Note: the PDK is modified. The flow below ran on ASAP7 with modified .lib files, in which the cells' delays, pin capacitances and power were randomly rescaled. The results are therefore not those of the original ASAP7. The other PDK files (.lef, .gds, wire RC) are unchanged.

--- config.mk ---
export PLATFORM = asap7
export DESIGN_NAME = coherent_mem_arbiter
export DESIGN_NICKNAME = d
export VERILOG_FILES = /design/src/rtl/coherent_mem_arbiter.sv
export SDC_FILE = /design/constraint.sdc
export NUM_CORES = 1
export LEC_CHECK = 0
export BUFFER_PORTS_ARGS = -buffer_cell BUFx2_ASAP7_75t_R
export CORE_MARGIN = 1.5
export CORE_UTILIZATION = 40
export CORNER = TC
export DETAILED_ROUTE_END_ITERATION = 8
export GPL_TIMING_DRIVEN = 0
export PLACE_DENSITY = 0.69
export SETUP_SLACK_MARGIN = 5.0
export SKIP_CTS_REPAIR_TIMING = 1
export SLEW_MARGIN = 0
export SYNTH_ARGS = -nofsm -noshare
export SYNTH_HDL_FRONTEND = slang
export SYNTH_SLANG_ARGS = --single-unit
export TC_NLDM_LIB_FILES = /design/modified/asap7sc7p5t_AO_RVT_TT_nldm_211120.lib /design/modified/asap7sc7p5t_INVBUF_RVT_TT_nldm_220122.lib /design/modified/asap7sc7p5t_OA_RVT_TT_nldm_211120.lib /design/modified/asap7sc7p5t_SIMPLE_RVT_TT_nldm_211120.lib /design/modified/asap7sc7p5t_SEQ_RVT_TT_nldm_220123.lib
--- constraint.sdc ---
# times in ps, capacitances in fF
create_clock -name CLK -period 640 [get_ports CLK]
set_input_delay 64 -clock CLK [delete_from_list [all_inputs] [get_ports CLK]]
set_output_delay 64 -clock CLK [all_outputs]
set_load 2 [all_outputs]
--- src/rtl/coherent_mem_arbiter.sv ---
// N-core memory arbiter: per-class round-robin, snoop before data reads,
// dirty-line forwarding with RAM writeback, and per-core LL/SC reservations.
module coherent_mem_arbiter #(
  parameter int unsigned CPUS = 4,
  parameter int unsigned AW   = 32,
  parameter int unsigned DW   = 32
) (
  input  logic                CLK,
  input  logic                nRST,
  input  logic [CPUS-1:0]     iREN,
  input  logic [CPUS*AW-1:0]  iaddr,
  output logic [CPUS-1:0]     iwait,
  output logic [CPUS*DW-1:0]  iload,
  input  logic [CPUS-1:0]     dREN,
  input  logic [CPUS-1:0]     dWEN,
  input  logic [CPUS*AW-1:0]  daddr,
  input  logic [CPUS*DW-1:0]  dstore,
  output logic [CPUS-1:0]     dwait,
  output logic [CPUS*DW-1:0]  dload,
  input  logic [CPUS-1:0]     cctrans,
  input  logic [CPUS-1:0]     ccwrite,
  output logic [CPUS-1:0]     ccwait,
  output logic [CPUS-1:0]     ccinv,
  output logic [AW-1:0]       ccsnoopaddr,
  input  logic [CPUS-1:0]     llsc_link,
  input  logic [CPUS-1:0]     llsc_clear,
  output logic [CPUS-1:0]     link_valid,
  input  logic [1:0]          ramstate,
  input  logic [DW-1:0]       ramload,
  output logic                ramREN,
  output logic                ramWEN,
  output logic [AW-1:0]       ramaddr,
  output logic [DW-1:0]       ramstore,
  output logic                ram_err
);

  localparam int unsigned CW = (CPUS > 1) ? $clog2(CPUS) : 1;
  localparam logic [1:0] RAM_ACCESS = 2'd2;
  localparam logic [1:0] RAM_ERROR  = 2'd3;

  typedef enum logic [2:0] {S_IDLE, S_DW, S_SNOOP, S_FWD, S_DR, S_IR} state_e;

  state_e          state_q, state_d;
  logic [CW-1:0]   sel_q, sel_d, owner_q, owner_d;
  logic [CW-1:0]   rrd_q, rrd_d, rri_q, rri_d;
  logic [CPUS-1:0] link_valid_q, link_valid_d;
  logic [AW-1:0]   link_addr_q [CPUS];
  logic [AW-1:0]   link_addr_d [CPUS];
  logic            ram_err_q, ram_err_d;

  logic [AW-1:0]   iaddr_a  [CPUS];
  logic [AW-1:0]   daddr_a  [CPUS];
  logic [DW-1:0]   dstore_a [CPUS];
  logic [DW-1:0]   iload_a  [CPUS];
  logic [DW-1:0]   dload_a  [CPUS];

  logic [CPUS-1:0] snoop_hit;
  logic [CW-1:0]   snoop_low;
  logic            wr_done;
  logic [CW-1:0]   wr_core;
  logic [AW-1:0]   wr_addr;

  for (genvar g = 0; g < CPUS; g++) begin : g_lanes
    assign iaddr_a[g]          = iaddr[g*AW +: AW];
    assign daddr_a[g]          = daddr[g*AW +: AW];
    assign dstore_a[g]         = dstore[g*DW +: DW];
    assign iload[g*DW +: DW]   = iload_a[g];
    assign dload[g*DW +: DW]   = dload_a[g];
  end

  // First requester at or after ptr+1, wrapping; ptr itself is checked last.
  function automatic logic [CW-1:0] rr_pick(input logic [CPUS-1:0] req,
                                            input logic [CW-1:0]   ptr);
    logic [CW-1:0] pick;
    int            idx;
    pick = '0;
    for (int k = int'(CPUS); k > 0; k--) begin
      idx = (int'(ptr) + k) % int'(CPUS);
      if (req[CW'(idx)]) pick = CW'(idx);
    end
    return pick;
  endfunction

  // Lowest-numbered snooped core reporting a Modified copy.
  always_comb begin
    snoop_hit = '0;
    snoop_low = '0;
    for (int c = 0; c < int'(CPUS); c++) snoop_hit[c] = ccwrite[c] && (CW'(c) != sel_q);
    for (int c = int'(CPUS) - 1; c >= 0; c--) if (snoop_hit[c]) snoop_low = CW'(c);
  end

  always_comb begin
    state_d     = state_q;
    sel_d       = sel_q;
    owner_d     = owner_q;
    rrd_d       = rrd_q;
    rri_d       = rri_q;
    iwait       = '1;
    dwait       = '1;
    ccwait      = '0;
    ccinv       = '0;
    ccsnoopaddr = '0;
    ramREN      = 1'b0;
    ramWEN      = 1'b0;
    ramaddr     = '0;
    ramstore    = '0;
    wr_done     = 1'b0;
    wr_core     = '0;
    wr_addr     = '0;
    for (int c = 0; c < int'(CPUS); c++) begin
      iload_a[c] = '0;
      dload_a[c] = '0;
    end

    case (state_q)
      S_IDLE: begin
        if (|dWEN) begin
          sel_d   = rr_pick(dWEN, rrd_q);
          state_d = S_DW;
        end else if (|dREN) begin
          sel_d   = rr_pick(dREN, rrd_q);
          state_d = S_SNOOP;
        end else if (|iREN) begin
          sel_d   = rr_pick(iREN, rri_q);
          state_d = S_IR;
        end
      end
      S_DW: begin
        if (!dWEN[sel_q]) begin
          state_d = S_IDLE;
        end else begin
          ramWEN   = 1'b1;
          ramaddr  = daddr_a[sel_q];
          ramstore = dstore_a[sel_q];
          if (ramstate == RAM_ACCESS) begin
            dwait[sel_q] = 1'b0;
            rrd_d        = sel_q;
            state_d      = S_IDLE;
            wr_done      = 1'b1;
            wr_core      = sel_q;
            wr_addr      = daddr_a[sel_q];
          end
        end
      end
      S_SNOOP: begin
        if (!dREN[sel_q]) begin
          state_d = S_IDLE;
        end else begin
          ccsnoopaddr = daddr_a[sel_q];
          for (int c = 0; c < int'(CPUS); c++) begin
            ccwait[c] = (CW'(c) != sel_q);
            ccinv[c]  = (CW'(c) != sel_q) && cctrans[sel_q];
          end
          if (|snoop_hit) begin
            owner_d = snoop_low;
            state_d = S_FWD;
          end else begin
            state_d = S_DR;
          end
        end
      end
      // Owner's line goes to the requester and is written back in the same access.
      S_FWD: begin
        if (!dREN[sel_q]) begin
          state_d = S_IDLE;
        end else begin
          ccwait[owner_q] = 1'b1;
          dload_a[sel_q]  = dstore_a[owner_q];
          ramWEN          = 1'b1;
          ramaddr         = daddr_a[sel_q];
          ramstore        = dstore_a[owner_q];
          if (ramstate == RAM_ACCESS) begin
            dwait[sel_q]   = 1'b0;
            dwait[owner_q] = 1'b0;
            rrd_d          = sel_q;
            state_d        = S_IDLE;
            wr_done        = 1'b1;
            wr_core        = owner_q;
            wr_addr        = daddr_a[sel_q];
          end
        end
      end
      S_DR: begin
        if (!dREN[sel_q]) begin
          state_d = S_IDLE;
        end else begin
          ramREN         = 1'b1;
          ramaddr        = daddr_a[sel_q];
          dload_a[sel_q] = ramload;
          if (ramstate == RAM_ACCESS) begin
            dwait[sel_q] = 1'b0;
            rrd_d        = sel_q;
            state_d      = S_IDLE;
          end
        end
      end
      S_IR: begin
        if (!iREN[sel_q]) begin
          state_d = S_IDLE;
        end else begin
          ramREN         = 1'b1;
          ramaddr        = iaddr_a[sel_q];
          iload_a[sel_q] = ramload;
          if (ramstate == RAM_ACCESS) begin
            iwait[sel_q] = 1'b0;
            rri_d        = sel_q;
            state_d      = S_IDLE;
          end
        end
      end
      default: state_d = S_IDLE;
    endcase
  end

  // Reservations: remote write to the linked address breaks it; clear beats link.
  always_comb begin
    for (int c = 0; c < int'(CPUS); c++) begin
      link_valid_d[c] = link_valid_q[c];
      link_addr_d[c]  = link_addr_q[c];
      if (wr_done && (wr_core != CW'(c)) && (wr_addr == link_addr_q[c]))
        link_valid_d[c] = 1'b0;
      if (llsc_link[c]) begin
        link_valid_d[c] = 1'b1;
        link_addr_d[c]  = daddr_a[c];
      end
      if (llsc_clear[c]) link_valid_d[c] = 1'b0;
    end
    ram_err_d = ram_err_q | ((state_q != S_IDLE) && (ramstate == RAM_ERROR));
  end

  always_ff @(posedge CLK) begin
    if (!nRST) begin
      state_q      <= S_IDLE;
      sel_q        <= '0;
      owner_q      <= '0;
      rrd_q        <= '0;
      rri_q        <= '0;
      link_valid_q <= '0;
      ram_err_q    <= 1'b0;
      for (int c = 0; c < int'(CPUS); c++) link_addr_q[c] <= '0;
    end else begin
      state_q      <= state_d;
      sel_q        <= sel_d;
      owner_q      <= owner_d;
      rrd_q        <= rrd_d;
      rri_q        <= rri_d;
      link_valid_q <= link_valid_d;
      ram_err_q    <= ram_err_d;
      for (int c = 0; c < int'(CPUS); c++) link_addr_q[c] <= link_addr_d[c];
    end
  end

  assign link_valid = link_valid_q;
  assign ram_err    = ram_err_q;

endmodule

--- asap7_excerpts/config.mk ---
# Some lines of asap7/config.mk
# The design's config.mk overrides what is set with ?=.
export DONT_USE_CELLS          = *x1p*_ASAP7* *xp*_ASAP7*
export DONT_USE_CELLS          += SDF* ICG*
export IO_PLACER_H             ?= M4
export IO_PLACER_V             ?= M5
export PLACE_DENSITY ?= 0.60
export MIN_ROUTING_LAYER       ?= M2
export MIN_CLK_ROUTING_LAYER   ?= M4
export MAX_ROUTING_LAYER       ?= M7
--- asap7_excerpts/tech.lef ---
# Some lines of asap7/lef/asap7_tech_1x_201209.lef
LAYER M1
  TYPE ROUTING ;
  DIRECTION VERTICAL ;
  PITCH 0.036 ;
  WIDTH 0.018 ;
END M1
LAYER M2
  TYPE ROUTING ;
  DIRECTION HORIZONTAL ;
  WIDTH 0.018 ;
  PITCH 0.045 0.036 ;
END M2
LAYER M3
  TYPE ROUTING ;
  DIRECTION VERTICAL ;
  PITCH 0.036 ;
  WIDTH 0.018 ;
END M3
LAYER M4
  TYPE ROUTING ;
  DIRECTION HORIZONTAL ;
  PITCH 0.048 ;
  WIDTH 0.024 ;
END M4
LAYER M5
  TYPE ROUTING ;
  DIRECTION VERTICAL ;
  PITCH 0.048 ;
  WIDTH 0.024 ;
END M5
LAYER M6
  TYPE ROUTING ;
  DIRECTION HORIZONTAL ;
  PITCH 0.064 ;
  WIDTH 0.032 ;
END M6
LAYER M7
  TYPE ROUTING ;
  DIRECTION VERTICAL ;
  PITCH 0.064 ;
  WIDTH 0.032 ;
  TYPE ROUTING ;
  DIRECTION VERTICAL ;
END M7
# Some lines of asap7/lef/asap7sc7p5t_28_R_1x_220121a.lef
SITE asap7sc7p5t
  CLASS CORE ;
  SIZE 0.054 BY 0.270 ;
END asap7sc7p5t
--- asap7_excerpts/setRC.tcl ---
# Some lines of asap7/setRC.tcl
# Resistance in kohm and capacitance in fF, per um of wire. Final timing uses extracted values instead.
set_layer_rc -layer M2 -resistance 4.62311E-02 -capacitance 1.84542E-01
set_layer_rc -layer M3 -resistance 3.63251E-02 -capacitance 1.53955E-01
set_layer_rc -layer M4 -resistance 2.03083E-02 -capacitance 1.89434E-01
set_layer_rc -layer M5 -resistance 1.93005E-02 -capacitance 1.71593E-01
set_layer_rc -layer M6 -resistance 1.18619E-02 -capacitance 1.76146E-01
set_layer_rc -layer M7 -resistance 1.25311E-02 -capacitance 1.47030E-01
set_wire_rc -signal -resistance 3.23151E-02 -capacitance 1.73323E-01
set_wire_rc -clock -resistance 5.13971E-02 -capacitance 1.44549E-01
--- asap7_excerpts/modified/cells.lib ---
/* modified .lib (not the original values) */
/* An excerpt, not the whole library; the values are the modified ones that the flow read. Cells:
   for some kinds of gate, the type with the most total area after synthesis (run 1). Some cells of
   the worst setup path after layout (run 1) are included. Some of that path's arcs have their delay
   table, with only the index points near the path's slews and loads. The other tables are samples,
   cut to their first index points. Units and nominal conditions, the same in each file, are given
   once. Other cells, attributes and tables are omitted. */
/* /design/modified/asap7sc7p5t_AO_RVT_TT_nldm_211120.lib (modified) */
library (asap7sc7p5t_AO_RVT_TT_nldm_211120) {
  delay_model : table_lookup;
  capacitive_load_unit (1,ff);
  leakage_power_unit : "1pW";
  time_unit : "1ps";
  voltage_unit : "1V";
  input_threshold_pct_fall : 50;
  input_threshold_pct_rise : 50;
  nom_voltage : 0.7;
  output_threshold_pct_fall : 50;
  output_threshold_pct_rise : 50;
  slew_lower_threshold_pct_fall : 10;
  slew_lower_threshold_pct_rise : 10;
  slew_upper_threshold_pct_fall : 90;
  slew_upper_threshold_pct_rise : 90;
  lu_table_template (delay_template_7x7_x1) {
    variable_1 : input_net_transition;
    variable_2 : total_output_net_capacitance;
  }
  cell (AO21x1_ASAP7_75t_R) {
    area : 0.08748;
    leakage_power () {
      value : 228.106;
    }
    pin (Y) {
      direction : output;
      function : "(A1 * A2) + (B)";
      timing () {
        related_pin : "A2";
        timing_sense : positive_unate;
        timing_type : combinational;
        cell_rise (delay_template_7x7_x1) {
          index_1 ("40, 80, 160");
          index_2 ("1.44, 2.88");
          values ( \
            "53.2021, 64.7098", \
            "63.6226, 75.0305", \
            "77.368, 88.8617" \
          );
        }
      }
    }
    pin (A1) {
      direction : input;
      capacitance : 0.622748;
      rise_capacitance : 0.622748;
      fall_capacitance : 0.613176;
    }
    pin (A2) {
      direction : input;
      capacitance : 0.638422;
      rise_capacitance : 0.638422;
      fall_capacitance : 0.637963;
    }
    pin (B) {
      direction : input;
      capacitance : 0.639225;
      rise_capacitance : 0.632251;
      fall_capacitance : 0.639225;
    }
  }
  cell (AOI21x1_ASAP7_75t_R) {
    area : 0.11664;
    pin (Y) {
      direction : output;
      function : "(!A1 * !B) + (!A2 * !B)";
      timing () {
        related_pin : "A1";
        timing_sense : negative_unate;
        timing_type : combinational;
        cell_fall (delay_template_7x7_x1) {
          index_1 ("40, 80");
          index_2 ("1.44, 2.88");
          values ( \
            "36.0507, 46.6049", \
            "46.9585, 60.7967" \
          );
        }
      }
    }
    pin (A1) {
      direction : input;
      capacitance : 1.24602;
      rise_capacitance : 1.23069;
      fall_capacitance : 1.24602;
    }
    pin (A2) {
      direction : input;
      capacitance : 1.07888;
      rise_capacitance : 1.07888;
      fall_capacitance : 1.07796;
    }
    pin (B) {
      direction : input;
      capacitance : 1.27049;
      rise_capacitance : 1.27049;
      fall_capacitance : 1.26829;
    }
  }
}
/* /design/modified/asap7sc7p5t_INVBUF_RVT_TT_nldm_220122.lib (modified) */
library (asap7sc7p5t_INVBUF_RVT_TT_nldm_211120) {
  lu_table_template (delay_template_7x7_x1) {
    variable_1 : input_net_transition;
    variable_2 : total_output_net_capacitance;
  }
  power_lut_template (power_template_7x7_x1) {
    variable_1 : input_transition_time;
    variable_2 : total_output_net_capacitance;
  }
  cell (BUFx2_ASAP7_75t_R) {
    area : 0.0729;
    leakage_power () {
      value : 332.879;
    }
    pin (Y) {
      direction : output;
      function : "A";
      timing () {
        related_pin : "A";
        timing_sense : positive_unate;
        timing_type : combinational;
        cell_rise (delay_template_7x7_x1) {
          index_1 ("5, 10, 20");
          index_2 ("11.52, 23.04");
          values ( \
            "37.3555, 59.7534", \
            "39.0906, 61.4638", \
            "42.1791, 64.5986" \
          );
        }
      }
      internal_power () {
        related_pin : "A";
        rise_power (power_template_7x7_x1) {
          index_1 ("5, 10, 20");
          index_2 ("1.44, 2.88");
          values ( \
            "0.198124, 0.207599", \
            "0.193969, 0.202657", \
            "0.18532, 0.190866" \
          );
        }
      }
    }
    pin (A) {
      direction : input;
      capacitance : 0.603735;
      rise_capacitance : 0.603735;
      fall_capacitance : 0.60368;
    }
  }
  cell (BUFx6f_ASAP7_75t_R) {
    area : 0.1458;
    pin (Y) {
      direction : output;
      function : "A";
      timing () {
        related_pin : "A";
        timing_sense : positive_unate;
        timing_type : combinational;
        cell_rise (delay_template_7x7_x1) {
          index_1 ("10, 20, 40, 80, 160");
          index_2 ("2.88, 5.76, 11.52");
          values ( \
            "16.0915, 18.4597, 22.6331", \
            "19.331, 21.6896, 25.8456", \
            "24.2161, 26.6469, 30.8486", \
            "30.8772, 33.422, 37.6969", \
            "39.6169, 42.4358, 46.9283" \
          );
        }
      }
    }
    pin (A) {
      direction : input;
      capacitance : 1.35924;
      rise_capacitance : 1.35791;
      fall_capacitance : 1.35924;
    }
  }
  cell (INVx1_ASAP7_75t_R) {
    area : 0.04374;
    leakage_power () {
      value : 86.4584;
    }
    pin (Y) {
      direction : output;
      function : "!A";
      timing () {
        related_pin : "A";
        timing_sense : negative_unate;
        timing_type : combinational;
        cell_rise (delay_template_7x7_x1) {
          index_1 ("5, 10, 20");
          index_2 ("0.72, 1.44");
          values ( \
            "8.42672, 12.0063", \
            "10.6132, 14.1714", \
            "14.1437, 18.6277" \
          );
        }
      }
    }
    pin (A) {
      direction : input;
      capacitance : 0.607529;
      rise_capacitance : 0.607529;
      fall_capacitance : 0.607254;
    }
  }
}
/* /design/modified/asap7sc7p5t_OA_RVT_TT_nldm_211120.lib (modified) */
library (asap7sc7p5t_OA_RVT_TT_nldm_211120) {
  lu_table_template (delay_template_7x7_x1) {
    variable_1 : input_net_transition;
    variable_2 : total_output_net_capacitance;
  }
  power_lut_template (power_template_7x7_x1) {
    variable_1 : input_transition_time;
    variable_2 : total_output_net_capacitance;
  }
  cell (OA211x2_ASAP7_75t_R) {
    area : 0.11664;
    leakage_power () {
      value : 327.983;
    }
    pin (Y) {
      direction : output;
      function : "(A1 * B * C) + (A2 * B * C)";
      timing () {
        related_pin : "A1";
        timing_sense : positive_unate;
        timing_type : combinational;
        cell_rise (delay_template_7x7_x1) {
          index_1 ("5, 10, 20");
          index_2 ("1.44, 2.88");
          values ( \
            "29.4356, 34.1201", \
            "31.0122, 35.7026", \
            "34.4753, 39.1487" \
          );
        }
      }
      internal_power () {
        related_pin : "C";
        when : "(!A1 * A2 * B)";
        rise_power (power_template_7x7_x1) {
          index_1 ("5, 10");
          index_2 ("1.44, 2.88, 5.76");
          values ( \
            "0.153259, 0.158293, 0.164725", \
            "0.151654, 0.156801, 0.163675" \
          );
        }
      }
    }
    pin (A1) {
      direction : input;
      capacitance : 0.405116;
      rise_capacitance : 0.400992;
      fall_capacitance : 0.405116;
    }
    pin (A2) {
      direction : input;
      capacitance : 0.429034;
      rise_capacitance : 0.42882;
      fall_capacitance : 0.429034;
    }
    pin (B) {
      direction : input;
      capacitance : 0.326864;
      rise_capacitance : 0.326864;
      fall_capacitance : 0.321666;
    }
    pin (C) {
      direction : input;
      capacitance : 0.335697;
      rise_capacitance : 0.335697;
      fall_capacitance : 0.32856;
    }
  }
}
/* /design/modified/asap7sc7p5t_SIMPLE_RVT_TT_nldm_211120.lib (modified) */
library (asap7sc7p5t_SIMPLE_RVT_TT_nldm_211120) {
  lu_table_template (delay_template_7x7_x1) {
    variable_1 : input_net_transition;
    variable_2 : total_output_net_capacitance;
  }
  cell (AND2x2_ASAP7_75t_R) {
    area : 0.08748;
    leakage_power () {
      value : 305.563;
    }
    pin (Y) {
      direction : output;
      function : "(A * B)";
    }
    pin (A) {
      direction : input;
      capacitance : 0.468826;
      rise_capacitance : 0.468826;
      fall_capacitance : 0.456;
    }
    pin (B) {
      direction : input;
      capacitance : 0.510532;
      rise_capacitance : 0.510244;
      fall_capacitance : 0.510532;
    }
  }
  cell (AND3x1_ASAP7_75t_R) {
    area : 0.08748;
    pin (Y) {
      direction : output;
      function : "(A * B * C)";
      timing () {
        related_pin : "A";
        timing_sense : positive_unate;
        timing_type : combinational;
        cell_fall (delay_template_7x7_x1) {
          index_1 ("40, 80");
          index_2 ("1.44, 2.88");
          values ( \
            "43.1891, 51.4197", \
            "53.7246, 62.1444" \
          );
        }
      }
    }
    pin (A) {
      direction : input;
      capacitance : 0.572062;
      rise_capacitance : 0.571429;
      fall_capacitance : 0.572062;
    }
    pin (B) {
      direction : input;
      capacitance : 0.536425;
      rise_capacitance : 0.536425;
      fall_capacitance : 0.524868;
    }
    pin (C) {
      direction : input;
      capacitance : 0.535721;
      rise_capacitance : 0.535721;
      fall_capacitance : 0.523099;
    }
  }
  cell (NAND2x1_ASAP7_75t_R) {
    area : 0.08748;
    leakage_power () {
      value : 230.826;
    }
    pin (Y) {
      direction : output;
      function : "(!A) + (!B)";
      timing () {
        related_pin : "A";
        timing_sense : negative_unate;
        timing_type : combinational;
        cell_rise (delay_template_7x7_x1) {
          index_1 ("5, 10, 20");
          index_2 ("0.72, 1.44");
          values ( \
            "16.3958, 21.0793", \
            "19.1061, 23.9433", \
            "24.8861, 29.6321" \
          );
        }
      }
    }
    pin (A) {
      direction : input;
      capacitance : 1.0892;
      rise_capacitance : 1.0892;
      fall_capacitance : 1.04937;
    }
    pin (B) {
      direction : input;
      capacitance : 1.08936;
      rise_capacitance : 1.08773;
      fall_capacitance : 1.08936;
    }
  }
  cell (NOR2x1_ASAP7_75t_R) {
    area : 0.08748;
    leakage_power () {
      value : 118.991;
    }
    pin (Y) {
      direction : output;
      function : "(!A * !B)";
      timing () {
        related_pin : "A";
        timing_sense : negative_unate;
        timing_type : combinational;
        cell_rise (delay_template_7x7_x1) {
          index_1 ("5, 10, 20");
          index_2 ("0.72, 1.44, 2.88");
          values ( \
            "10.4457, 13.6034, 19.8241", \
            "12.138, 15.3206, 21.5736", \
            "14.8248, 18.3663, 24.6529" \
          );
        }
      }
    }
    pin (A) {
      direction : input;
      capacitance : 1.07146;
      rise_capacitance : 1.03121;
      fall_capacitance : 1.07146;
    }
    pin (B) {
      direction : input;
      capacitance : 1.08838;
      rise_capacitance : 1.08838;
      fall_capacitance : 1.08574;
    }
  }
  cell (OR4x1_ASAP7_75t_R) {
    area : 0.10206;
    leakage_power () {
      value : 146.564;
    }
    pin (Y) {
      direction : output;
      function : "(A) + (B) + (C) + (D)";
      timing () {
        related_pin : "C";
        timing_sense : positive_unate;
        timing_type : combinational;
        cell_fall (delay_template_7x7_x1) {
          index_1 ("20, 40");
          index_2 ("1.44, 2.88");
          values ( \
            "65.1257, 75.0749", \
            "70.9319, 80.865" \
          );
        }
      }
    }
    pin (A) {
      direction : input;
      capacitance : 0.71541;
      rise_capacitance : 0.71541;
      fall_capacitance : 0.710998;
    }
    pin (B) {
      direction : input;
      capacitance : 0.662226;
      rise_capacitance : 0.649289;
      fall_capacitance : 0.662226;
    }
    pin (C) {
      direction : input;
      capacitance : 0.657332;
      rise_capacitance : 0.644435;
      fall_capacitance : 0.657332;
    }
    pin (D) {
      direction : input;
      capacitance : 0.680678;
      rise_capacitance : 0.66575;
      fall_capacitance : 0.680678;
    }
  }
  cell (XNOR2x2_ASAP7_75t_R) {
    area : 0.16038;
    leakage_power () {
      value : 416.305;
    }
    pin (Y) {
      direction : output;
      function : "(A * B) + (!A * !B)";
      timing () {
        related_pin : "A";
        timing_sense : positive_unate;
        timing_type : combinational;
        when : "B";
        cell_rise (delay_template_7x7_x1) {
          index_1 ("5, 10, 20");
          index_2 ("1.44, 2.88");
          values ( \
            "25.6957, 30.0322", \
            "27.0505, 31.3865", \
            "29.6885, 34.0101" \
          );
        }
      }
    }
    pin (A) {
      direction : input;
      capacitance : 0.855936;
      rise_capacitance : 0.852186;
      fall_capacitance : 0.855936;
    }
    pin (B) {
      direction : input;
      capacitance : 0.827506;
      rise_capacitance : 0.827506;
      fall_capacitance : 0.735478;
    }
  }
}
/* /design/modified/asap7sc7p5t_SEQ_RVT_TT_nldm_220123.lib (modified) */
library (asap7sc7p5t_SEQ_RVT_TT_nldm_220123) {
  lu_table_template (delay_template_7x7) {
    variable_1 : input_net_transition;
    variable_2 : total_output_net_capacitance;
  }
  power_lut_template (passive_power_template_7x1) {
    variable_1 : input_transition_time;
  }
  cell (DFFHQNx1_ASAP7_75t_R) {
    area : 0.2916;
    leakage_power () {
      value : 340.011;
    }
    pin (QN) {
      direction : output;
      function : "IQN";
    }
    pin (CLK) {
      direction : input;
      capacitance : 0.474736;
      rise_capacitance : 0.474467;
      fall_capacitance : 0.474736;
      internal_power () {
        when : "(!D * !QN)";
        fall_power (passive_power_template_7x1) {
          index_1 ("5, 10, 20");
          values ( \
            "0.550884, 0.547589, 0.541926" \
          );
        }
      }
    }
    pin (D) {
      direction : input;
      capacitance : 0.558822;
      rise_capacitance : 0.558822;
      fall_capacitance : 0.555706;
    }
    ff (IQN,IQNN) {
      clocked_on : "CLK";
      next_state : "!D";
    }
  }
  cell (DFFHQNx2_ASAP7_75t_R) {
    area : 0.30618;
    pin (QN) {
      direction : output;
      function : "IQN";
      timing () {
        related_pin : "CLK";
        timing_sense : non_unate;
        timing_type : rising_edge;
        cell_rise (delay_template_7x7) {
          index_1 ("10, 20, 40");
          index_2 ("2.88, 5.76");
          values ( \
            "73.2666, 83.8889", \
            "77.1175, 87.7426", \
            "83.5668, 94.1992" \
          );
        }
      }
    }
    pin (CLK) {
      direction : input;
      capacitance : 0.474859;
      rise_capacitance : 0.474859;
      fall_capacitance : 0.474516;
    }
    pin (D) {
      direction : input;
      capacitance : 0.559029;
      rise_capacitance : 0.559029;
      fall_capacitance : 0.555874;
    }
    ff (IQN,IQNN) {
      clocked_on : "CLK";
      next_state : "!D";
    }
  }
}
The following results are with the modified .lib, not the original.
# --- Word-level counts from Yosys, hierarchy flattened ---
# Memories as Yosys holds them, arrays and structs flattened.
# Cells that the tools add are included.
op_classes:
  n_reduce_logical: 43
  n_mux: 157
  n_lt_le_gt_ge: 15
  eq_ne: 20
  bitwise_logic: 13
  add_sub_neg: 8
op_table:
  columns: ["op", "count"]
  rows:
  - ["two-way mux 32 bit", 26]
  - ["two-way mux 128 bit", 4]
  - ["bitwise AND 128 bit", 2]
  - ["binary-select mux 32 bit (select 2 bit)", 4]
  - ["case mux 128 bit (2 select lines)", 1]
  - ["== test 32 bit", 4]
  - ["case mux 32 bit (2 select lines)", 2]
  - ["case mux 32 bit (3 select lines)", 1]
  - ["demux 32 bit (select 2 bit)", 1]
  - ["two-way mux 2 bit", 26]
  - ["two-way mux 1 bit", 46]
  - ["two-way mux 4 bit", 11]
  - ["binary-select mux 1 bit (select 2 bit)", 16]
  - ["< comparator 2 x 4 -> 1 bit (second input constant)", 8]
  - ["two-way mux 3 bit", 9]
  - ["logical AND 1 bit", 20]
  - ["OR reduction 4 bit", 4]
  - ["case mux 3 bit (5 select lines)", 1]
  - ["nonzero test 2 bit", 7]
  - ["case mux 4 bit (3 select lines)", 1]
  - ["OR reduction 2 bit", 5]
  - ["AND reduction 3 bit", 3]
  - ["adder 2 x 1 -> 2 bit (second input constant)", 4]
  - ["adder 2 bit (second input constant)", 4]
  - ["25 further kinds", 46]
totals:
  mem_bits_rw: 128
  memories: 1
  in_bits: 448
  reg_bits: 16
  elab_cells: 267
  out_inout_bits: 375
mem_list:
  columns: ["name", "words", "width", "rd", "rd_ports_with_merged_regs", "write_ports", "line", "rtl"]
  rows:
  - ["link_addr_q", 4, 32, 4, 0, 4, "47", "logic [AW-1:0] link_addr_q [CPUS];"]

# --- Logic depth before layout (Yosys ltp) ---
# Gate-level depths: netlist (run 1).
logic_depth:
  depth_word: 11
  depth_mapped: 13
  depth_no_buf: 8

# --- Least setup slack after synthesis (run 1) ---
# Ideal clock, no wire load.
synth_path:
  path_type: "flip-flop to flip-flop"
  startpoint: "reg sel_q[1]"
  endpoint: "reg link_valid_q[3] (netlist: link_valid[3])"
  period_less_slack_ps: 677.2
  setup_ps: 10.4
  stages_incl_launch_ff: 10
  slack_ps: -37.2
  t_required_ps: 629.6
  n_path_buf: 1
  arrival_ps: 666.9
  path_cell_list: "DFFHQNx1 INVx1 AOI211x1 AOI211x1 BUFx2 AND3x1 XNOR2x2 OR5x1 OR5x1 AO32x1"
synth_between:
  elab_chain_cells: 10
  word_cells_on_any_way: 24
  cone_classes: "eq/ne (2); mux (18); bitwise (1); reduce/logical (3)"
synth_rtl:
  columns: ["item", "line", "rtl"]
  rows:
  - ["start, declared", "44", "logic [CW-1:0] sel_q, sel_d, owner_q, owner_d;"]
  - ["start signal, assigned", "243", "sel_q <= sel_d;"]
  - ["inverter 2 -> 3 bit (not written as such)", "141, 179", null]
  - ["binary-select mux 32 bit (select 2 bit)", "141, 179", null]
  - ["two-way mux 32 bit (not written as such) (2 in series)", "141, 179", null]
  - ["two-way mux 32 bit", "135, 172", null]
  - ["two-way mux 32 bit (on tied branches)", "164, 129", null]
  - ["case mux 32 bit (2 select lines)", "115", "case (state_q)"]
  - ["== test 32 bit", "220", "if (wr_done && (wr_core != CW'(c)) && (wr_addr == link_addr_q[c]))"]
  - ["logical AND 1 bit (*)", "220", null]
  - ["nonzero test 2 bit (no source line) (*)", null, null]
  - ["end signal, assigned", "247", "link_valid_q <= link_valid_d;"]
  - ["end, declared", "46", "logic [CPUS-1:0] link_valid_q, link_valid_d;"]
# Mark *: on every way between the ends. The rest lies on a longest branch, timed or not. The select of a mux whose other input is x is not followed.
# A chain may end at the register's enable or synchronous reset.

# --- Worst setup path after layout (run 1) ---
# Ends and elaborated chain as after synthesis.

# --- Cells and area after synthesis (run 1), for the excerpt's cell types ---
synth_cells_by_type:
  columns: ["lib_cell", "count", "area_um2"]
  rows:
  - ["DFFHQNx1", 144, 41.990]
  - ["OA211x2", 319, 37.208]
  - ["BUFx2", 372, 27.119]
  - ["NAND2x1", 273, 23.882]
  - ["AO21x1", 253, 22.132]
  - ["AND2x2", 189, 16.534]
  - ["AND3x1", 162, 14.172]
  - ["NOR2x1", 160, 13.997]
  - ["INVx1", 304, 13.297]
  - ["AOI21x1", 57, 6.648]
  - ["XNOR2x2", 37, 5.934]
  - ["OR4x1", 50, 5.103]
  - ["types not in the excerpt (26)", 382, 49.499]
  - ["all cells", 2702, 277.516]

# --- Cell delays on the worst setup path of the routed design (run 1) ---
# Extracted parasitics: loads include the wires, and delays are computed at the effective capacitance, not at the whole load.
layout_launch:
  path_type: "flip-flop to flip-flop"
  launch_clock_arrival_ps: 82.6
layout_path_arcs:
  columns: ["lib_cell", "pins", "edges", "wire_delay_in_ps", "in_slew_ps", "output_load_fF", "arc_delay_ps"]
  rows:
  - ["DFFHQNx2", "CLK->QN", "rise->rise", 0.0, 12.6, 4.10, 78.5]
  - ["BUFx6f", "A->Y", "rise->rise", 0.6, 41.7, 7.35, 27.6]
  - ["BUFx6f", "A->Y", "rise->rise", 1.6, 17.0, 4.62, 19.5]
  - ["BUFx2", "A->Y", "rise->rise", 0.7, 11.7, 15.89, 45.1]
  - ["AO21x1", "A2->Y", "rise->rise", 7.5, 80.5, 2.79, 74.2]
  - ["AOI21x1", "A1->Y", "rise->fall", 0.5, 56.2, 2.38, 48.2]
  - ["AND3x1", "A->Y", "fall->fall", 0.2, 55.6, 2.74, 54.7]
  - ["AO222x2", "A2->Y", "fall->fall", 0.2, 37.6, 0.92, 91.3]
  - ["OR4x1", "C->Y", "fall->fall", 0.1, 25.3, 1.91, 69.8]
  - ["OR5x1", "A->Y", "fall->fall", 0.3, 34.6, 1.84, 75.4]
  - ["AO32x1", "B1->Y", "fall->fall", 0.5, 37.8, 0.63, 70.4]
layout_capture:
  arrival_ps: 749.5
  t_required_ps: 713.9
  slack_ps: -35.6

The following results are with the modified .lib, not the original.
==> results.sh, run 1 <==
export IMPL_hold_viol_final=0
export IMPL_p_leak_nw=854
export IMPL_insertion_delay_ps=85
export IMPL_end_kind="flip-flop"
export IMPL_ys_seq_elements=144
export IMPL_cts_tree="done"
export IMPL_path_max_fanout=10
export IMPL_dp_cells=3763
export IMPL_setup_viol=141
export IMPL_portBuffers=818
export IMPL_fin_cells=3927
export IMPL_status="complete, but fails checks"
export IMPL_final_nets=4120
export IMPL_violations="setup timing"
export IMPL_cellPowerDensity_nw_per_um2=3530
export IMPL_cp_cell_sequence="BUFx6f > BUFx6f > BUFx2 > AO21x1 > AOI21x1 > AND3x1 > AO222x2 > OR4x1 > OR5x1 > AO32x1"
export IMPL_wl_per_cell_um=3.84
export IMPL_drive_above_1_share_pct=58.7
export IMPL_grt_pass1_wl_um=19500
export IMPL_die_y_um=29.3
export IMPL_max_cap_viol_count=0
export IMPL_area_delta_synth_final_pct=36.6
export IMPL_drc_errors=0
export IMPL_start_util_pct=40.3
export IMPL_max_freq_ghz=1.48
export IMPL_num_vias=32390
export IMPL_rsz0062_at_grt="yes"
export IMPL_grt_pass1_vias=26500
export IMPL_final_common_cell="BUFx2"
export IMPL_grt_max_degree=17
export IMPL_max_stage_delay_ps=91
export IMPL_synth_fp_nets=3150
export IMPL_synth_top_area_share_pct=15.1
export IMPL_cts_buffer_depth=2
export IMPL_grt_usage_pct=19.5
export IMPL_place_gp_congestion=0.714
export IMPL_crit_required_ps=714
export IMPL_ys_seq_area_share_pct=15.1
export IMPL_max_slew_margin_pct=50.0
export IMPL_drtIter0Drc=797
export IMPL_cts_sinks=144
export IMPL_die_w_um=29.3
export IMPL_firstDrtPassIters=5
export IMPL_ioPinCount=823
export IMPL_dp_hpwl_um=12700
export IMPL_core_area_um2=689
export IMPL_cpMaxStageDelayCell="AO222x2"
export IMPL_synth_area_leaders="DFFHQNx1 15%, OA211x2 13%, BUFx2 9.8%"
export IMPL_grt_overflow_total=0
export IMPL_finalCritPeriodShare_pct=106
export IMPL_path_buf_inv=3
export IMPL_viasPerCell=8.25
export IMPL_diodes=0
export IMPL_layout_common_cells="907 x BUFx2, 334 x BUFx3, 319 x OA211x2"
export IMPL_dieArea_um2=861
export IMPL_min_period_ps=676
export IMPL_power_mw=1.34
export IMPL_yosysTopAreaCell="DFFHQNx1"
export IMPL_tightest_slew_ps=160
export IMPL_clk_pin_slew_ps=13
export IMPL_ys_warn_count=1
export IMPL_critical_path_top_delay_family="compound AO/OA/AOI/OAI gates"
export IMPL_avgSynthCellArea_um2=0.103
export IMPL_cts_root_buf="BUFx8"
export IMPL_rows=97
export IMPL_netlist_area_um2=278
export IMPL_path_class="reg -> reg"
export IMPL_syn_inst=2702
export IMPL_final_antenna_net_count=0
export IMPL_htreeDepth=4
export IMPL_fin_skew_ps=5.98
export IMPL_cp_start_kind="flip-flop"
export IMPL_min_from="llsc_link[1]"
export IMPL_drt_wl_total_um=15100
export IMPL_r2r_start="sel_q[1]"
export IMPL_ys_types=38
export IMPL_fin_ws_ps=-35.6
export IMPL_cp_arrival_ps=750
export IMPL_ir_worst_vdd_mv=2.60
export IMPL_crit_path_frequent_cell="BUFx6f"
export IMPL_worstSetupStartpoint="sel_q[1]"
export IMPL_holdCritPathClass="in -> reg"
export IMPL_finalMaxSlewViolations=0
export IMPL_numCtsBuffers=17
==> report_power, final <==
part / switching, mW / total [mW] / internal [mW]
registers: 0.0158 / 0.291 / 0.275
clock network: 0.133 / 0.389 / 0.256
logic: 0.348 / 0.656 / 0.308
total: 0.497 / 1.34 / 0.839
==> registers in the layout, summed over array words and instances, names as in the netlist <==
signal and count:
link_valid 4, sel_q 2, rrd_q 2, ram_err 1, owner_q 2, rri_q 2, link_addr_q 128, state_q 3
==> synthesized netlist by cell type <==
master	n
AND2x2	189
AND3x1	162
AND4x1	55
AND5x1	18
AO211x2	10
AO21x1	253
AO221x1	3
AO222x2	2
AO22x1	1
AO31x2	2
AO32x1	13
AOI211x1	3
AOI21x1	57
AOI22x1	2
BUFx2	372
BUFx3	2
BUFx4f	1
DFFHQNx1	144
INVx1	304
NAND2x1	273
NAND3x1	1
NOR2x1	160
NOR3x1	2
OA211x2	319
OA21x2	58
OA221x2	1
OA222x2	1
OA22x2	3
OA31x2	67
OA33x2	1
OAI21x1	6
OAI22x1	5
OR2x2	50
OR3x1	50
OR4x1	50
OR5x1	18
XNOR2x2	37
XOR2x2	7
==> worst paths after layout <==
| path | endpoint | cells after the start | slack [ps] |
|---|---|---|---|
| setup / recovery | link_valid[3] | 10 | -36 |
| hold / removal | link_valid[1] | 2 | 24 |
| setup reg to reg | link_valid[3] | 10 | -36 |
| hold reg to reg | ram_err | 2 | 82 |
==> cell type report <==
type	count	area [um^2]
clock inverters	5	0.496
clock buffers	26	6.77
fillers	4088	310
plain buffers	375	33.9
inverters	304	13.5
repair buffers	951	76.6
flip-flops and latches	144	42.0
multi-input cells	1879	199
well taps	243	7.09
==> layer usage <==
layer,GRT usage (%),routed length [um],vias up
M6,0,10,8
M7,0.259,26,-
M2,36.9,4240,16849
M4,9.76,2530,788
M1,-,-,11175
M5,11.4,1440,32
M3,38.0,6830,3538
==> logic make-up (layout without fill, tap and decap cells) <==
logic type / count (synthesis) / count (layout) / share of synthesized area [%]
simple gates: 1028 / 1028 / 33.4
compound gates: 807 / 807 / 34.2
xor+xnor: 44 / 44 / 2.54
flops: 144 / 144 / 15.1
buf+inv: 679 / 1661 / 14.7
==> stage by stage <==
step | area, um^2 | TNS (ps) | setup slack, ps | util [%] | hold WS [ps]
global placement | 344 | -26604 | -185 | 50.0 | 81.8
floorplan | 278 | -61.7 | -25.7 | - | 89.6
global route | 379 | -3598 | -40.6 | 55.0 | 23.6
detailed placement | 344 | -26556 | -181 | 50.0 | 81.9
CTS | 352 | -57064 | -274 | 51.1 | 18.4
finish | 379 | -1444 | -35.6 | 55.0 | 24.4
No activity file was read; power rests on OpenSTA's default activity.
==> run 2: changes to the inputs <==
- CELL_PAD_IN_SITES_DETAIL_PLACEMENT: default -> 1
- CELL_PAD_IN_SITES_GLOBAL_PLACEMENT: default -> 1
- CORE_UTILIZATION: 40 -> 34
- PLACE_DENSITY: 0.69 -> 0.79
The following results are with the modified .lib, not the original.
==> results.sh, run 2 (synthesized netlist as in run 1, its figures left out) <==
export IMPL_diodes=0
export IMPL_place_gp_congestion=0.683
export IMPL_drt_wl_total_um=16800
export IMPL_multi_input_area_um2=199
export IMPL_rows=105
export IMPL_final_antenna_net_count=0
export IMPL_dieArea_um2=997
export IMPL_cts_tree="done"
export IMPL_drive_above_1_share_pct=59.2
export IMPL_wirelength_m2_um=4910
export IMPL_num_vias=33685
export IMPL_max_freq_ghz=1.47
export IMPL_dp_hpwl_um=13800
export IMPL_core_area_um2=808
export IMPL_fin_ws_ps=-40.2
export IMPL_tightest_slew_ps=161
export IMPL_clk_pin_slew_ps=13
export IMPL_start_util_pct=34.3
export IMPL_fill_cells=6123
export IMPL_hold_worst_slack_ps=23.7
export IMPL_min_period_ps=680
export IMPL_max_slew_margin_pct=49.8
export IMPL_ff2ff_path_depth=10
export IMPL_path_class="reg -> reg"
export IMPL_die_w_um=31.6
export IMPL_numCtsBuffers=17
export IMPL_route_m4_wl_um=2820
export IMPL_final_core_util_pct=47.6
export IMPL_path_max_fanout=8
export IMPL_dp_slack_ps=-146
export IMPL_grt_max_degree=17
export IMPL_wl_m3_um=7690
export IMPL_cts_buffer_depth=2
export IMPL_finalMaxSlewViolations=0
export IMPL_largest_register="link_addr_q"
export IMPL_cts_root_buf="BUFx8"
export IMPL_crit_required_ps=713
export IMPL_max_cap_viol_count=0
export IMPL_cts_sinks=144
export IMPL_setup_viol=149
export IMPL_ioPinCount=823
export IMPL_layout_common_cells="925 x BUFx2, 332 x BUFx3, 319 x OA211x2"
export IMPL_final_nets=4158
export IMPL_p_leak_nw=887
export IMPL_worst_hold_path_num_cells=2
export IMPL_grt_usage_pct=18.5
export IMPL_status="complete, but fails checks"
export IMPL_seq_area_um2=42.0
export IMPL_htreeDepth=4
export IMPL_grt_pass1_wl_um=21100
export IMPL_die_y_um=31.6
export IMPL_drc_errors=0
export IMPL_cp_arrival_ps=754
export IMPL_grt_pass1_vias=27540
export IMPL_wl_per_cell_um=4.22
export IMPL_cp_start_kind="flip-flop"
export IMPL_portBuffers=818
export IMPL_largest_register_ffs=128
export IMPL_end_kind="flip-flop"
export IMPL_violations="setup timing"
export IMPL_fin_skew_ps=6.85
export IMPL_hold_viol_final=0
export IMPL_final_common_cell="BUFx2"
export IMPL_firstDrtPassIters=4
export IMPL_rsz0062_at_grt="yes"
export IMPL_grt_overflow_total=0
export IMPL_holdCritPathClass="in -> reg"
export IMPL_viasPerCell=8.46
export IMPL_cellPowerDensity_nw_per_um2=3460
export IMPL_insertion_delay_ps=87
export IMPL_ir_worst_vdd_mv=2.53
export IMPL_area_delta_synth_final_pct=38.6
export IMPL_drtIter0Drc=827
export IMPL_power_mw=1.33
export IMPL_finalCritPeriodShare_pct=106
-- run 2: changes by cell type in the layout (fill, tap and decap cells not counted), moves of 3 or more --
| cell | delta |
|---|---|
| AND2x2 | -7 |
| AO21x2 | +3 |
| BUFx12f | +10 |
| AO21x1 | -3 |
| BUFx6f | +12 |
| BUFx2 | +18 |
| INVx4 | +3 |
| AND2x4 | +7 |
-- run 2: layout make-up --
cell class                 count  share of cell area [%]
buffer                       372                    8.72
multi-input combinational   1879                    51.7
clock buffer                  22                    1.59
tap                          263                    1.99
clock inverter                 7                   0.171
timing repair buffer         992                    21.4
inverter                     304                    3.51
sequential                   144                    10.9
-- run 2: final timing paths --
| check | startpoint | endpoint | slack, ps |
|---|---|---|---|
| setup / recovery | sel_q[1] | link_valid[3] | -40 |
| hold / removal | llsc_link[1] | link_valid[1] | 24 |
| hold reg to reg | ram_err | ram_err | 82 |
| setup reg to reg | sel_q[1] | link_valid[3] | -40 |
-- run 2: worst max-delay path, cell delays in order (launching register included) --
cell	delay (ps)
DFFHQNx2	80
BUFx6f	30
BUFx4	35
NOR2x1	15
AO21x1	56
AO21x2	70
OR3x1	59
AO222x2	92
OR4x1	70
OR5x1	81
AO32x1	75
-- run 2: metal layers --
metal	vias up	part of all wire, %	global-route usage (%)
M7	-	0	0
M1	11249	-	-
M3	3689	46	36.7
M6	0	0.048	0
M2	17967	29	34.9
M4	766	17	9.48
M5	14	8.3	9.37
-- run 2: where the power goes --
group,internal [mW],total (mW),switching [mW]
registers,0.275,0.291,0.0162
logic,0.312,0.671,0.358
clock network,0.235,0.370,0.134
-- run 2: through the flow --
stage | cell area (um^2) | instances | setup TNS, ps
floorplan | 278 | 2702 | -61.7
global placement | 345 | 3783 | -28194
detailed placement | 345 | 3783 | -29059
CTS | 352 | 3812 | -59790
global route | 385 | 3983 | -4059
finish | 385 | 3983 | -1155
==> run 3: changes to the inputs <==
- CELL_PAD_IN_SITES_DETAIL_PLACEMENT: 1 -> 2
- CELL_PAD_IN_SITES_GLOBAL_PLACEMENT: 1 -> 2
- CORE_ASPECT_RATIO: default -> 1.2
- CORE_UTILIZATION: 34 -> 27
- PLACE_DENSITY: 0.79 -> 0.8
The following results are with the modified .lib, not the original.
==> results.sh, run 3 (synthesized netlist as in run 1, its figures left out) <==
export IMPL_status="complete, but fails checks"
export IMPL_violations="setup timing"
export IMPL_cts_sinks=144
export IMPL_ir_worst_vdd_mv=2.16
export IMPL_path_class="reg -> reg"
export IMPL_diodes=0
export IMPL_dieArea_um2=1230
export IMPL_hold_worst_slack_ps=21.7
export IMPL_core_area_um2=1020
export IMPL_finalCritPeriodShare_pct=107
export IMPL_max_cap_viol_count=0
export IMPL_place_gp_congestion=0.674
export IMPL_max_slew_margin_pct=44.9
export IMPL_viasPerCell=8.30
export IMPL_die_y_um=38.1
export IMPL_hold_viol_final=0
export IMPL_area_delta_synth_final_pct=37.3
export IMPL_clk_pin_slew_ps=13
export IMPL_layout_common_cells="954 x BUFx2, 319 x OA211x2, 318 x BUFx3"
export IMPL_firstDrtPassIters=4
export IMPL_place_area_um2=347
export IMPL_path_max_fanout=10
export IMPL_fin_ws_ps=-44.1
export IMPL_htreeDepth=4
export IMPL_numCtsBuffers=17
export IMPL_finalMaxSlewViolations=0
export IMPL_fin_cells=4028
export IMPL_final_antenna_net_count=0
export IMPL_grt_usage_pct=16.5
export IMPL_cts_buffer_depth=2
export IMPL_tightest_slew_ps=176
export IMPL_end_kind="flip-flop"
export IMPL_max_stage_delay_ps=77
export IMPL_max_freq_ghz=1.46
export IMPL_portBuffers=818
export IMPL_fill_cells=6825
export IMPL_grt_max_degree=17
export IMPL_drt_wl_total_um=18600
export IMPL_crit_required_ps=713
export IMPL_setup_viol=202
export IMPL_grt_pass1_vias=28605
export IMPL_ioPinCount=823
export IMPL_die_w_um=32.3
export IMPL_cp_cell_sequence="BUFx6f > AND2x4 > AOI21x1 > BUFx3 > AOI21x1 > BUFx2 > BUFx2 > AND4x1 > OR4x1 > OR5x1 > OR4x1 > AO32x1"
export IMPL_p_leak_nw=842
export IMPL_cts_root_buf="BUFx8"
export IMPL_largest_register="link_addr_q"
export IMPL_fin_skew_ps=6.16
export IMPL_cp_start_kind="flip-flop"
export IMPL_largest_register_ffs=128
export IMPL_rsz0062_at_grt="yes"
export IMPL_finalInstanceArea_um2=381
export IMPL_final_common_cell="BUFx2"
export IMPL_drc_errors=0
export IMPL_wl_per_cell_um=4.62
export IMPL_min_period_ps=684
export IMPL_rows=129
export IMPL_dp_cells=3843
export IMPL_holdCritPathClass="in -> reg"
export IMPL_drtIter0Drc=700
export IMPL_cpMaxStageDelayCell="OR4x1"
export IMPL_drive_above_1_share_pct=59.3
export IMPL_grt_overflow_total=0
export IMPL_cp_arrival_ps=757
export IMPL_cts_tree="done"
export IMPL_num_vias=33423
export IMPL_final_nets=4141
export IMPL_grt_pass1_wl_um=22800
export IMPL_dp_hpwl_um=15500
export IMPL_start_util_pct=27.3
export IMPL_insertion_delay_ps=86
export IMPL_cellPowerDensity_nw_per_um2=3540
[run 3: worst paths after layout]
kind	from	to	slack, ps	cells past startpoint
max	sel_q[1]	link_valid[1]	-44	12
min	llsc_link[1]	link_valid[1]	22	2
max reg2reg	sel_q[1]	link_valid[1]	-44	12
min reg2reg	ram_err	ram_err	86	2
[run 3: through the flow]
step / setup TNS, ps / utilization, % / setup WS, ps / power, mW
final: -3240 / 37.5 / -44.1 / 1.35
after global routing: -6269 / 37.5 / -44.2 / 1.37
after CTS: -66678 / 34.7 / -279 / 1.27
after detailed placement: -33319 / 34.1 / -185 / 0.900
after global placement: -31997 / 34.1 / -182 / 0.896
after floorplan: -61.7 / - / -25.7 / 0.691
[run 3: layout make-up]
class | instances | area [um^2] | share of cell area [%]
Inverter | 304 | 13.5 | 3.54
Sequential cell | 144 | 42.0 | 11.0
Clock inverter | 8 | 0.656 | 0.172
Buffer | 373 | 33.6 | 8.82
Tap cell | 323 | 9.42 | 2.47
Clock buffer | 23 | 6.18 | 1.62
Multi-Input combinational cell | 1879 | 199 | 52.2
Timing Repair Buffer | 974 | 76.7 | 20.1
[run 3: power breakdown]
group / leakage, nW / total, mW / internal [mW] / switching, mW
Combinational: 769 / 0.684 / 0.311 / 0.373
Clock: 24.6 / 0.373 / 0.236 / 0.136
Sequential: 48.6 / 0.291 / 0.275 / 0.0160
Total: 842 / 1.35 / 0.823 / 0.525
[run 3: routing by layer]
| layer | vias up | global-route usage [%] | part of all wire, % | wire, um |
|---|---|---|---|---|
| M1 | 11217 | - | - | - |
| M2 | 18534 | 28.2 | 29 | 5370 |
| M3 | 2884 | 36.2 | 50 | 9220 |
| M4 | 760 | 6.91 | 12 | 2210 |
| M5 | 18 | 8.68 | 9.5 | 1770 |
| M6 | 10 | 0.0502 | 0.016 | 3 |
| M7 | - | 0.633 | 0.15 | 27 |
[run 3: critical path: cells and delay by family (launching register included)]
kind	cells	cell delay [ps]
compound gates	3	152
buf+inv	4	135
flops	1	71
simple gates	5	306
